## src/rtl/mode_arbiter.sv

```systemverilog
// mode_arbiter: hands the speaker and LEDs between free/auto/learn sources
// with a debounced select, a muted handoff and a one-cycle restart pulse.
module mode_arbiter #(
  parameter int unsigned DEBOUNCE_CYCLES = 2000000,
  parameter int unsigned MUTE_CYCLES     = 1000000
) (
  input  logic       clk,
  input  logic       reset,
  input  logic [2:0] mode_select,
  input  logic [2:0] src_speaker,
  input  logic [6:0] led_free,
  input  logic [6:0] led_auto,
  input  logic [6:0] led_learn,
  output logic       speaker,
  output logic [6:0] led,
  output logic [2:0] mode_en,
  output logic [2:0] mode_rst,
  output logic [1:0] current_mode,
  output logic       switching
);

  localparam int unsigned MAXC =
    (DEBOUNCE_CYCLES > MUTE_CYCLES) ? DEBOUNCE_CYCLES : MUTE_CYCLES;
  localparam int unsigned CW = (MAXC > 1) ? $clog2(MAXC) : 1;
  localparam logic [CW-1:0] DB_LAST = CW'(DEBOUNCE_CYCLES - 1);
  localparam logic [CW-1:0] MU_LAST = CW'(MUTE_CYCLES - 1);

  typedef enum logic [1:0] {
    RUN,
    DEBOUNCE,
    MUTE,
    RESTART
  } state_t;

  state_t      state_q, state_d;
  logic [2:0]  sync1_q, sync2_q;
  logic [1:0]  cand_q, cand_d;
  logic [1:0]  cur_q, cur_d;
  logic [CW-1:0] cnt_q, cnt_d;
  logic [2:0]  en_q, en_d;
  logic [2:0]  rst_q, rst_d;
  logic        spk_q, spk_d;
  logic [6:0]  led_q, led_d;
  logic        sw_q, sw_d;
  logic [1:0]  target;
  logic        live;
  logic        src_spk;
  logic [6:0]  src_led;

  function automatic logic [2:0] onehot(input logic [1:0] m);
    return 3'b001 << m;
  endfunction

  always_comb begin
    target  = (sync2_q > 3'd2) ? 2'd0 : sync2_q[1:0];
    state_d = state_q;
    cand_d  = cand_q;
    cur_d   = cur_q;
    cnt_d   = cnt_q;
    en_d    = en_q;
    rst_d   = '0;
    unique case (state_q)
      RUN: begin
        if (target != cur_q) begin
          cand_d  = target;
          cnt_d   = '0;
          state_d = DEBOUNCE;
        end
      end
      DEBOUNCE: begin
        if (target == cur_q) begin
          state_d = RUN;
        end else if (target != cand_q) begin
          cand_d = target;
          cnt_d  = '0;
        end else if (cnt_q == DB_LAST) begin
          state_d = MUTE;
          cnt_d   = '0;
          en_d    = '0;
        end else begin
          cnt_d = cnt_q + CW'(1);
        end
      end
      MUTE: begin
        if (cnt_q == MU_LAST) begin
          cur_d   = cand_q;
          rst_d   = onehot(cand_q);
          cnt_d   = '0;
          state_d = RESTART;
        end else begin
          cnt_d = cnt_q + CW'(1);
        end
      end
      RESTART: begin
        state_d = RUN;
        en_d    = onehot(cur_q);
      end
      default: state_d = RUN;
    endcase
  end

  always_comb begin
    case (cur_q)
      2'd1: begin
        src_spk = src_speaker[1];
        src_led = led_auto;
      end
      2'd2: begin
        src_spk = src_speaker[2];
        src_led = led_learn;
      end
      default: begin
        src_spk = src_speaker[0];
        src_led = led_free;
      end
    endcase
    // outputs go quiet on the same edge the handoff begins
    live  = (state_q == RUN || state_q == DEBOUNCE) &&
            (state_d == RUN || state_d == DEBOUNCE);
    spk_d = live ? src_spk : 1'b0;
    led_d = live ? src_led : 7'd0;
    sw_d  = (state_d == MUTE) || (state_d == RESTART);
  end

  always_ff @(posedge clk or negedge reset) begin
    if (!reset) begin
      state_q <= RUN;
      sync1_q <= '0;
      sync2_q <= '0;
      cand_q  <= '0;
      cur_q   <= '0;
      cnt_q   <= '0;
      en_q    <= 3'b001;
      rst_q   <= '0;
      spk_q   <= 1'b0;
      led_q   <= '0;
      sw_q    <= 1'b0;
    end else begin
      state_q <= state_d;
      sync1_q <= mode_select;
      sync2_q <= sync1_q;
      cand_q  <= cand_d;
      cur_q   <= cur_d;
      cnt_q   <= cnt_d;
      en_q    <= en_d;
      rst_q   <= rst_d;
      spk_q   <= spk_d;
      led_q   <= led_d;
      sw_q    <= sw_d;
    end
  end

  assign speaker      = spk_q;
  assign led          = led_q;
  assign mode_en      = en_q;
  assign mode_rst     = rst_q;
  assign current_mode = cur_q;
  assign switching    = sw_q;

endmodule

```

## config.mk

```make
export PLATFORM = asap7
export DESIGN_NAME = mode_arbiter
export DESIGN_NICKNAME = d
export VERILOG_FILES = /design/src/rtl/mode_arbiter.sv
export SDC_FILE = /design/constraint.sdc
export NUM_CORES = 1
export LEC_CHECK = 0
export ABC_AREA = 1
export BUFFER_PORTS_ARGS = -buffer_cell BUFx2_ASAP7_75t_R
export CAP_MARGIN = 10
export CORE_ASPECT_RATIO = 0.9
export CORE_MARGIN = 1.2
export CORE_UTILIZATION = 40
export CORNER = BC
export DETAILED_ROUTE_END_ITERATION = 6
export GPL_ROUTABILITY_DRIVEN = 0
export SKIP_CTS_REPAIR_TIMING = 1
export SYNTH_ARGS = -nofsm -noshare
export SYNTH_HDL_FRONTEND = slang
export SYNTH_SLANG_ARGS = --single-unit
```

## constraint.sdc

```tcl
# times in ps, capacitances in fF
create_clock -name clk -period 220 [get_ports clk]
set_input_delay 11 -clock clk [delete_from_list [all_inputs] [get_ports clk]]
set_output_delay 11 -clock clk [all_outputs]
set_load 2 [all_outputs]
```

==> out/results.ini, run 1 <==
[place]
placedCellCount = 529
numPortBuffers = 45
hpwl_um = 725
place_ws_ps = 3.93
place_area_um2 = 55.9

[pwr]
switching_share = 0.336
p_int_mw = 0.416
pwr-share-seq = 0.378
combinationalPowerShare = 0.253
total_power_mw = 0.627
p_leak_nw = 31.5
vdd_drop_max_uv = 3410
powerDensity_nw_per_um2 = 10300
clockPowerShare = 0.369
power.switching_mw = 0.211

[finish]
fin_cells = 586
area_delta_synth_final_pct = 30.0
fill_cells = 629
fin_nets = 540
antenna-diode-count = 0
final-seq-area_um2 = 17.8
drive_gt1_frac = 0.346
finalCoreUtilization = 0.537
multiInputGateArea_um2 = 25.9
stdcell_area_um2 = 60.8

[global_route]
grt_pass1_wl_um = 1440
grt_usage = 0.0644
grt_pass1_vias = 3046
grt_max_degree = 23
grt.overflow.total = 0
m3_usage = 0.115
grt.busiest_layer = M2
m2_usage = 0.155
m4_usage = 0.0170

[synthesis]
netlist.area_leader.share = 0.381
synth_commonest_cells = NAND2x1 (56), INVx1 (55), NOR2x1 (54), DFFASRHQNx1 (47), AOI21x1 (21)
yosysMostFrequentCell = NAND2x1
synth_cell_types = 24
yosysTopAreaCell = DFFASRHQNx1
postSynthAreaPerCell_um2 = 0.135
synthTopCellsByArea = DFFASRHQNx1 (38%), NAND2x1 (10%), NOR2x1 (10%)
ys.flop_type = DFFASRHQNx1
syn_area_um2 = 46.8
ys_seq_area_frac = 0.381
yosysWarnings = 1
ys_async_sr_fraction = 1.00
ys_seq_elements = 47
syn-instance-count = 346

[worst_setup_path]
path_class = reg2reg
cp-end-kind = flip-flop
cp_cell_sequence = INVx1 -> NAND3x1 -> XOR2x2 -> OAI21x1 -> BUFx3 -> NAND2x2 -> NAND2x2 -> NAND2x1 -> NOR2x2
arrival_ps = 244
slowest_delay_ps = 48
critPathBufInv = 2
cpMostUsedCell = NAND2x2
crit_slowest_cell = DFFASRHQNx1
startpoint_type = flip-flop
path_delay_family = simple AND/OR/NAND/NOR gates
worstPathRequired_ps = 251
path_max_fanout = 8

[floorplanning]
fp.dieW_um = 13.8
dieArea_um2 = 175
die_y_um = 12.7
ios = 46
start_util = 0.413
core_um2 = 113
rows = 37

[detailed_routing]
vias_per_cell = 5.58
dr.pass1.iters = 4
route.detailed.drc = 0
routed_wl_um = 923
m2_length_um = 392
first_iter_violations = 44
m3_length_um = 425
drtAntennaViolNets = 0
detail_route.wl_per_cell_um = 1.58
vias = 3267
routed-wl-m4_um = 47

[sta]
setup_viol = 0
clock.fmax_mhz = 4700
maxSlewHeadroom = 0.786
layout_min_cycle_time_ps = 213
post-route-period-util = 0.966
final.setup.worst_slack_ps = 7.38
hold_viol_final = 0
whs_ps = 1.45
skew_ps = 3.51
maxSlewViolCount = 0
tns_ps = 0
worst_pin_slew_ps = 68.5

[clock_network]
numCtsBuffers = 5
clock_sinks = 47
clkTransAtPathRegs_ps = 21
root_buffer = BUFx4
clk_latency_ps = 45
ctsHtreeMaxLevel = 2
clk_path_buf_depth = 2
cts_tree = done

[hold_path]
hp-class = in2reg

[run]
drv_cap = 0

[run_status]
status = finished clean

==> cells in the final DEF (no fill, tap or decap) <==
master / count
OAI21x1: 16
BUFx2: 87
BUFx4: 5
OA21x2: 4
AND2x4: 1
NOR2x2: 12
AND3x1: 7
BUFx12: 2
INVx1: 54
AND2x2: 9
NAND2x1: 55
NOR3x1: 9
INVx2: 5
XOR2x2: 13
NOR3x2: 1
TIEHIx1: 47
NOR2x1: 54
AOI21x1: 21
AO22x1: 8
BUFx3: 27
AO21x1: 2
OR2x2: 1
NAND3x1: 14
INVx5: 1
BUFx6f: 3
NAND2x2: 6
OR4x1: 1
DFFASRHQNx1: 47
==> registers in the layout (all words and copies together), names as in the netlist <==
| name | cells |
|---|---|
| sync1_q | 3 |
| led | 7 |
| speaker | 1 |
| mode_rst | 3 |
| mode_en | 3 |
| cnt_q | 21 |
| cand_q | 2 |
| state_q | 2 |
| sync2_q | 3 |
| current_mode | 2 |
==> cell families (layout without fill, tap and decap cells) <==
logic type / count (synthesis) / in the layout / synth area share
and+or+nand+nor: 170 / 170 / 0.381
buffers and inverters: 64 / 184 / 0.0655
AOI/OAI and AO/OA: 51 / 51 / 0.127
DFF: 47 / 47 / 0.381
xor gates and xnor gates: 13 / 13 / 0.0446
other: 1 / 47 / 0.000935
==> power by group through the flow <==
| stage | registers (mW) | logic (mW) | clock network [mW] |
|---|---|---|---|
| after floorplan | 0.245 | 0.0966 | 0 |
| after global placement | 0.243 | 0.137 | 0 |
| after detailed placement | 0.244 | 0.138 | 0 |
| after CTS | 0.237 | 0.138 | 0.236 |
| after global routing | 0.238 | 0.167 | 0.245 |
| final | 0.237 | 0.159 | 0.231 |
==> path summary, 6_finish.rpt <==
path,startpoint,to,slack (ps),depth (start not counted)
max in group asynchronous,reset,cnt_q[16]$_DFFE_PN0P_,179,5
setup reg to reg,sync2_q[1]$_DFF_PN0_,cnt_q[2]$_DFFE_PN0P_,7,9
min in group asynchronous,reset,mode_en[0]$_DFFE_PN1P_,8,5
setup / recovery,sync2_q[1]$_DFF_PN0_,cnt_q[2]$_DFFE_PN0P_,7,9
hold / removal,src_speaker[1],speaker$_DFF_PN0_,1,5
hold reg to reg,sync1_q[2]$_DFF_PN0_,sync2_q[2]$_DFF_PN0_,31,1
==> metal layers <==
layer,share of wire,vias up
M1,-,1346
M2,0.42,1751
M3,0.46,126
M4,0.051,41
M5,0.056,3
M6,0.0054,0
M7,0,-
==> final cells by class <==
class                      instances  share of cell area
multi-input combinational        234               0.426
sequential                        47               0.293
timing repair buffer             117               0.150
inverter                          59              0.0436
tap                               74              0.0355
tie                               47              0.0338
clock buffer                       7              0.0161
clock inverter                     1             0.00168
==> worst register-to-register path: stages, from the launching register on <==
cell and delay, ps:
DFFASRHQNx1 48, INVx1 10, NAND3x1 22, XOR2x2 27, OAI21x1 19, BUFx3 19, NAND2x2 7, NAND2x2 21
NAND2x1 17, NOR2x2 8
Power figures use the tool's default switching activity.
==> run 2, diff against run 1 <==
Settings changed: CORE_UTILIZATION 40 to 45, PLACE_DENSITY from default to 0.66.
==> out/results.ini, run 2 (synthesis results as in run 1) <==
[sta]
setup_viol = 0  ; unchanged
tns_ps = 0  ; unchanged
skew_ps = 3.84  ; +0.325 ps
post-route-period-util = 0.973  ; +0.00697
clock.fmax_mhz = 4670  ; -0.72%
maxSlewViolCount = 0  ; unchanged
maxSlewHeadroom = 0.781  ; -0.00494
layout_min_cycle_time_ps = 214  ; +1.53 ps
worst_pin_slew_ps = 70.1  ; +1.58 ps
rsz0062_at_grt = false
hold_viol_final = 0  ; unchanged

[finish]
fill_cells = 571  ; -9.2%
fin_cells = 582  ; -0.68%
max_flop_register = cnt_q
drive_gt1_frac = 0.346  ; unchanged
finalCoreUtilization = 0.600  ; +0.0629
largest_reg_flops = 21  ; unchanged
antenna-diode-count = 0  ; unchanged
stdcell_area_um2 = 60.6  ; -0.36%
final_common_cell = BUFx2
fin_nets = 540  ; unchanged
area_delta_synth_final_pct = 29.6
layout_common_cells = BUFx2 (87), INVx1 (55), NAND2x1 (55)

[clock_network]
clock_sinks = 47  ; unchanged
cts_tree = done
numCtsBuffers = 5  ; unchanged
clk_latency_ps = 45  ; about the same
root_buffer = BUFx4
clk_path_buf_depth = 2  ; unchanged
clkTransAtPathRegs_ps = 23  ; +3 ps
ctsHtreeMaxLevel = 2  ; unchanged

[floorplanning]
core_um2 = 101  ; -11%
start_util = 0.463  ; +0.0500
fp.dieW_um = 13.1  ; -4.7%
rows = 35  ; -5.4%
die_y_um = 12.1  ; -4.6%
dieArea_um2 = 159  ; -9.1%
ios = 46  ; unchanged

[global_route]
grt_usage = 0.0668  ; +0.00242
grt_max_degree = 21  ; -8.7%
grt_pass1_vias = 3054  ; +0.26%
grt_pass1_wl_um = 1410  ; -1.5%
grt.overflow.total = 0  ; unchanged

[worst_setup_path]
arrival_ps = 247  ; +3 ps
path_class = reg2reg
cp-end-kind = flip-flop
worstPathRequired_ps = 253  ; +2 ps
startpoint_type = flip-flop
path_max_fanout = 8  ; unchanged

[detailed_routing]
routed-wl-m4_um = 58  ; +23%
detail_route.wl_per_cell_um = 1.58  ; +0.58%
route.detailed.drc = 0  ; unchanged
m3_length_um = 449  ; +5.6%
routed_wl_um = 922  ; -0.11%
first_iter_violations = 36  ; -18%
dr.pass1.iters = 4  ; unchanged
vias = 3414  ; +4.5%
drtAntennaViolNets = 0  ; unchanged
vias_per_cell = 5.87  ; +5.2%
dr.max_layer_used = M5
m2_length_um = 382  ; -2.6%

[pwr]
switching_share = 0.372  ; +0.0353
p_int_mw = 0.364  ; -12%
total_power_mw = 0.580  ; -7.5%
p_leak_nw = 31.3  ; -0.75%
powerDensity_nw_per_um2 = 9570  ; -7.1%
pwr-share-seq = 0.409  ; +0.031
power.switching_mw = 0.216  ; +2.3%
combinationalPowerShare = 0.273  ; +0.020
vdd_drop_max_uv = 4990  ; +46%
clockPowerShare = 0.317  ; -0.052

[place]
placedCellCount = 525  ; -0.76%
numPortBuffers = 45  ; unchanged
place_area_um2 = 55.9  ; -0.10%
hpwl_um = 710  ; -2.2%

[hold_path]
hp-class = in2reg

[run_status]
status = finished clean

[run]
drv_cap = 0  ; unchanged

run 2: cell count changes in the layout (fill, tap and decap cells not counted), sizes merged:
cell | before | now
BUF | 124 | 123
INV | 60 | 61
run 2: worst max-delay path, stage by stage, from the launching register on:
cell and delay, ps:
DFFASRHQNx1 46, BUFx3 17, NAND3x1 18, XOR2x2 28, OAI21x1 17, BUFx3 20
NAND2x2 8, NAND2x2 23, NAND2x1 16, NOR2x2 8
run 2: power groups by stage:
| stage | Combinational (mW) | Clock, mW | Sequential [mW] |
|---|---|---|---|
| finish | 0.159 | 0.184 | 0.237 |
| global placement | 0.133 | 0 | 0.244 |
| floorplan | 0.0966 | 0 | 0.245 |
| global route | 0.166 | 0.193 | 0.239 |
| CTS | 0.134 | 0.184 | 0.238 |
| detailed placement | 0.134 | 0 | 0.245 |
run 2: layer usage:
metal / vias up / GRT usage
M1: 1345 / -
M2: 1878 / 0.160
M3: 156 / 0.131
M4: 35 / 0.0152
M5: 0 / 0.0201
M6: 0 / 0
M7: - / 0
run 2: stage by stage:
| stage | worst slack [ps] | hold WS (ps) |
|---|---|---|
| CTS | 3.64 | -37.2 |
| finish | 5.85 | 0.944 |
| global placement | 10.8 | 12.1 |
| global route | 0.355 | 1.38 |
| detailed placement | 7.55 | 12.1 |
| floorplan | 13.2 | -14.8 |
run 2: worst paths after layout:
kind	start	end	slack, ps	cells after the start
worst max-delay path	sync2_q[1]$_DFF_PN0_	cnt_q[2]$_DFFE_PN0P_	6	9
max in group asynchronous	reset	cand_q[0]$_DFFE_PN0P_	179	5
min in group asynchronous	reset	mode_en[0]$_DFFE_PN1P_	9	5
worst min-delay path	src_speaker[1]	speaker$_DFF_PN0_	0.9	5
worst max register to register	sync2_q[1]$_DFF_PN0_	cnt_q[2]$_DFFE_PN0P_	6	9
worst min register to register	sync1_q[0]$_DFF_PN0_	sync2_q[0]$_DFF_PN0_	31	1
run 2: final cells by class:
class / instances / area (µm²) / share of cell area
multi-input cells: 234 / 26.0 / 0.430
flip-flops and latches: 47 / 17.8 / 0.294
repair buffers: 117 / 9.21 / 0.152
inverters: 59 / 2.64 / 0.0436
tie cells: 47 / 2.06 / 0.0339
well taps: 70 / 2.04 / 0.0337
clock buffers: 6 / 0.583 / 0.00962
clock inverters: 2 / 0.204 / 0.00337
==> run 3, diff against run 2 <==
Settings changed: ABC_AREA 1 to default, ABC_CLOCK_PERIOD_IN_PS from default to 220, PLACE_DENSITY 0.66 to 0.67.
==> out/results.ini, run 3 <==
[finish]
fin_nets = 459  ; -15%
antenna-diode-count = 0  ; unchanged
layout_common_cells = BUFx2 (74), DFFASRHQNx1 (47), TIEHIx1 (47)
finalCoreUtilization = 0.612  ; +0.0125
max_flop_register = cnt_q
area_delta_synth_final_pct = 32.5
largest_reg_flops = 21  ; unchanged
fin_cells = 495  ; -15%
final_common_cell = BUFx2
drive_gt1_frac = 0.457  ; +0.111

[sta]
hold_viol_final = 2  ; +2
layout_min_cycle_time_ps = 239  ; +25.1 ps
rsz0062_at_grt = true
maxSlewHeadroom = 0.748  ; -0.0331
whs_ps = -1.66  ; -2.60 ps
worst_pin_slew_ps = 80.7  ; +10.6 ps
clock.fmax_mhz = 4180  ; -10%
final.setup.worst_slack_ps = -19.3  ; -25.1 ps
skew_ps = 4.51  ; +0.675 ps
maxSlewViolCount = 0  ; unchanged
post-route-period-util = 1.09  ; +0.114
setup_viol = 33  ; +33

[detailed_routing]
route.detailed.drc = 0  ; unchanged
m2_length_um = 305  ; -20%
first_iter_violations = 82  ; +130%
dr.pass1.iters = 2  ; -2
m3_length_um = 410  ; -8.7%
detail_route.wl_per_cell_um = 1.66  ; +4.7%
routed_wl_um = 821  ; -11%
routed-wl-m4_um = 65  ; +12%
vias = 3148  ; -7.8%
vias_per_cell = 6.36  ; +8.4%
drtAntennaViolNets = 0  ; unchanged

[clock_network]
clock_sinks = 47  ; unchanged
numCtsBuffers = 5  ; unchanged
cts_tree = done
root_buffer = BUFx2
clk_latency_ps = 41  ; -3 ps
clk_path_buf_depth = 2  ; unchanged
clkTransAtPathRegs_ps = 29  ; +5 ps
ctsHtreeMaxLevel = 2  ; unchanged

[worst_setup_path]
rr_endpoint = led[2]$_DFF_PN0_
critPathBufInv = 0  ; -2
slowest_delay_ps = 49  ; +3 ps
cp-end-kind = flip-flop
cp_cell_sequence = OR5x1 -> OR5x1 -> OR5x1 -> AO211x2 -> OA21x2 -> OA211x2
path_max_fanout = 5  ; -3
path_delay_family = simple AND/OR/NAND/NOR gates
crit_slowest_cell = DFFASRHQNx1
reg2reg_depth = 6  ; -3
arrival_ps = 277  ; +30 ps
worstPathRequired_ps = 258  ; +5 ps
r2r-start = cnt_q[3]$_DFFE_PN0P_
cpMostUsedCell = OR5x1
path_class = reg2reg
startpoint_type = flip-flop
r2r_slack_ps = -19  ; -25 ps

[global_route]
grt_usage = 0.0688  ; +0.00204
m3_usage = 0.139  ; +0.00842
grt_max_degree = 33  ; +57%
m4_usage = 0.0147  ; -0.000503
grt.overflow.total = 0  ; unchanged
grt_pass1_vias = 2872  ; -6.0%
grt.busiest_layer = M2
m2_usage = 0.154  ; -0.00601
grt_pass1_wl_um = 1250  ; -12%

[pwr]
combinationalPowerShare = 0.245  ; -0.028
p_int_mw = 0.365  ; +0.13%
vdd_drop_max_uv = 3850  ; -23%
power.switching_mw = 0.172  ; -20%
clockPowerShare = 0.329  ; +0.012
p_leak_nw = 28.6  ; -8.6%
powerDensity_nw_per_um2 = 10400  ; +8.5%
pwr-share-seq = 0.426  ; +0.017
total_power_mw = 0.537  ; -7.5%
switching_share = 0.320  ; -0.0515

[synthesis]
synth_cell_types = 27  ; +13%
synth_commonest_cells = DFFASRHQNx1 (47), INVx1 (37), AND2x2 (21), AO21x1 (21), OA211x2 (20)
synthTopCellsByArea = DFFASRHQNx1 (46%), OA211x2 (6.0%), OAI21x1 (4.8%)
yosysWarnings = 1  ; unchanged
ys.flop_type = DFFASRHQNx1
syn-instance-count = 278  ; -20%
postSynthAreaPerCell_um2 = 0.140  ; +3.9%
netlist.area_leader.share = 0.456  ; +0.0756
yosysMostFrequentCell = DFFASRHQNx1
ys_seq_elements = 47  ; unchanged
ys_seq_area_frac = 0.456  ; +0.0756
syn_area_um2 = 39.0  ; -17%
ys_async_sr_fraction = 1.00  ; unchanged
yosysTopAreaCell = DFFASRHQNx1

[floorplanning]
ios = 46  ; unchanged
fp.dieW_um = 12.2  ; -7.1%
rows = 32  ; -8.6%
start_util = 0.462  ; -0.000725
dieArea_um2 = 137  ; -14%
die_y_um = 11.2  ; -6.9%
core_um2 = 84.4  ; -16%

[place]
placedCellCount = 459  ; -13%
numPortBuffers = 45  ; unchanged
hpwl_um = 579  ; -18%

[hold_path]
hp-class = in2async

[run_status]
violations = negative hold slack, negative setup slack
status = finished, violations left

[run]
drv_cap = 0  ; unchanged

## run 3: logic make-up after synthesis
kind of cell | Yosys count | synth area share
AO/OA/AOI/OAI | 81 | 0.230
XOR/XNOR | 1 | 0.00411
buffers and inverters | 52 | 0.0755
flip-flops | 47 | 0.456
other | 1 | 0.00112
AND/OR/NAND/NOR | 96 | 0.232
## run 3: per-layer routing
layer  part of all wire  vias to the layer above
M1                    -                     1227
M3                 0.50                      176
M2                 0.37                     1704
M7                    0                        -
M4                0.079                       41
M6                    0                        0
M5                0.049                        0
## run 3: how the worst max path moves through the flow
| stage | start | endpoint | slack [ps] | depth (start not counted) |
|---|---|---|---|---|
| after floorplan | cnt_q[0]$_DFFE_PN0P_ | cnt_q[17]$_DFFE_PN0P_ | -38 | 8 |
| after global placement | cnt_q[3]$_DFFE_PN0P_ | cnt_q[7]$_DFFE_PN0P_ | -17 | 5 |
| after detailed placement | cnt_q[3]$_DFFE_PN0P_ | cnt_q[8]$_DFFE_PN0P_ | -19 | 5 |
| after CTS | cnt_q[3]$_DFFE_PN0P_ | cnt_q[14]$_DFFE_PN0P_ | -23 | 5 |
| after global routing | cnt_q[3]$_DFFE_PN0P_ | led[5]$_DFF_PN0_ | -22 | 6 |
| final | cnt_q[3]$_DFFE_PN0P_ | led[2]$_DFF_PN0_ | -19 | 6 |
## run 3: worst min-delay path: cells and delay by family
family	cells	cell delay (ps)
buffers and inverters	3	55
## run 3: area by class of cell
class                   count  area [µm²]
clock buffers               8       0.787
fillers                   486        32.7
inverters                  37        1.62
multi-input cells         180        18.5
flip-flops and latches     47        17.8
well taps                  64        1.87
tie cells                  47        2.06
repair buffers            112        9.04
## run 3: power groups by stage
| stage | Combinational (mW) | Clock, mW | Sequential, mW |
|---|---|---|---|
| floorplan | 0.0717 | 0 | 0.241 |
| global placement | 0.119 | 0 | 0.235 |
| detailed placement | 0.120 | 0 | 0.235 |
| CTS | 0.121 | 0.179 | 0.229 |
| global route | 0.139 | 0.186 | 0.229 |
| finish | 0.132 | 0.176 | 0.229 |
## run 3: metrics by stage
stage                     TNS, ps  worst slack [ps]  hold WS [ps]  area (µm²)
after global routing         -594             -21.7         0.690        51.7
final                        -488             -19.3         -1.66        51.7
after global placement       -429             -17.2          12.1        48.7
after CTS                    -606             -23.4         -35.1        49.5
after detailed placement     -476             -19.1          12.2        48.7
after floorplan              -932             -38.5         -14.8        41.0
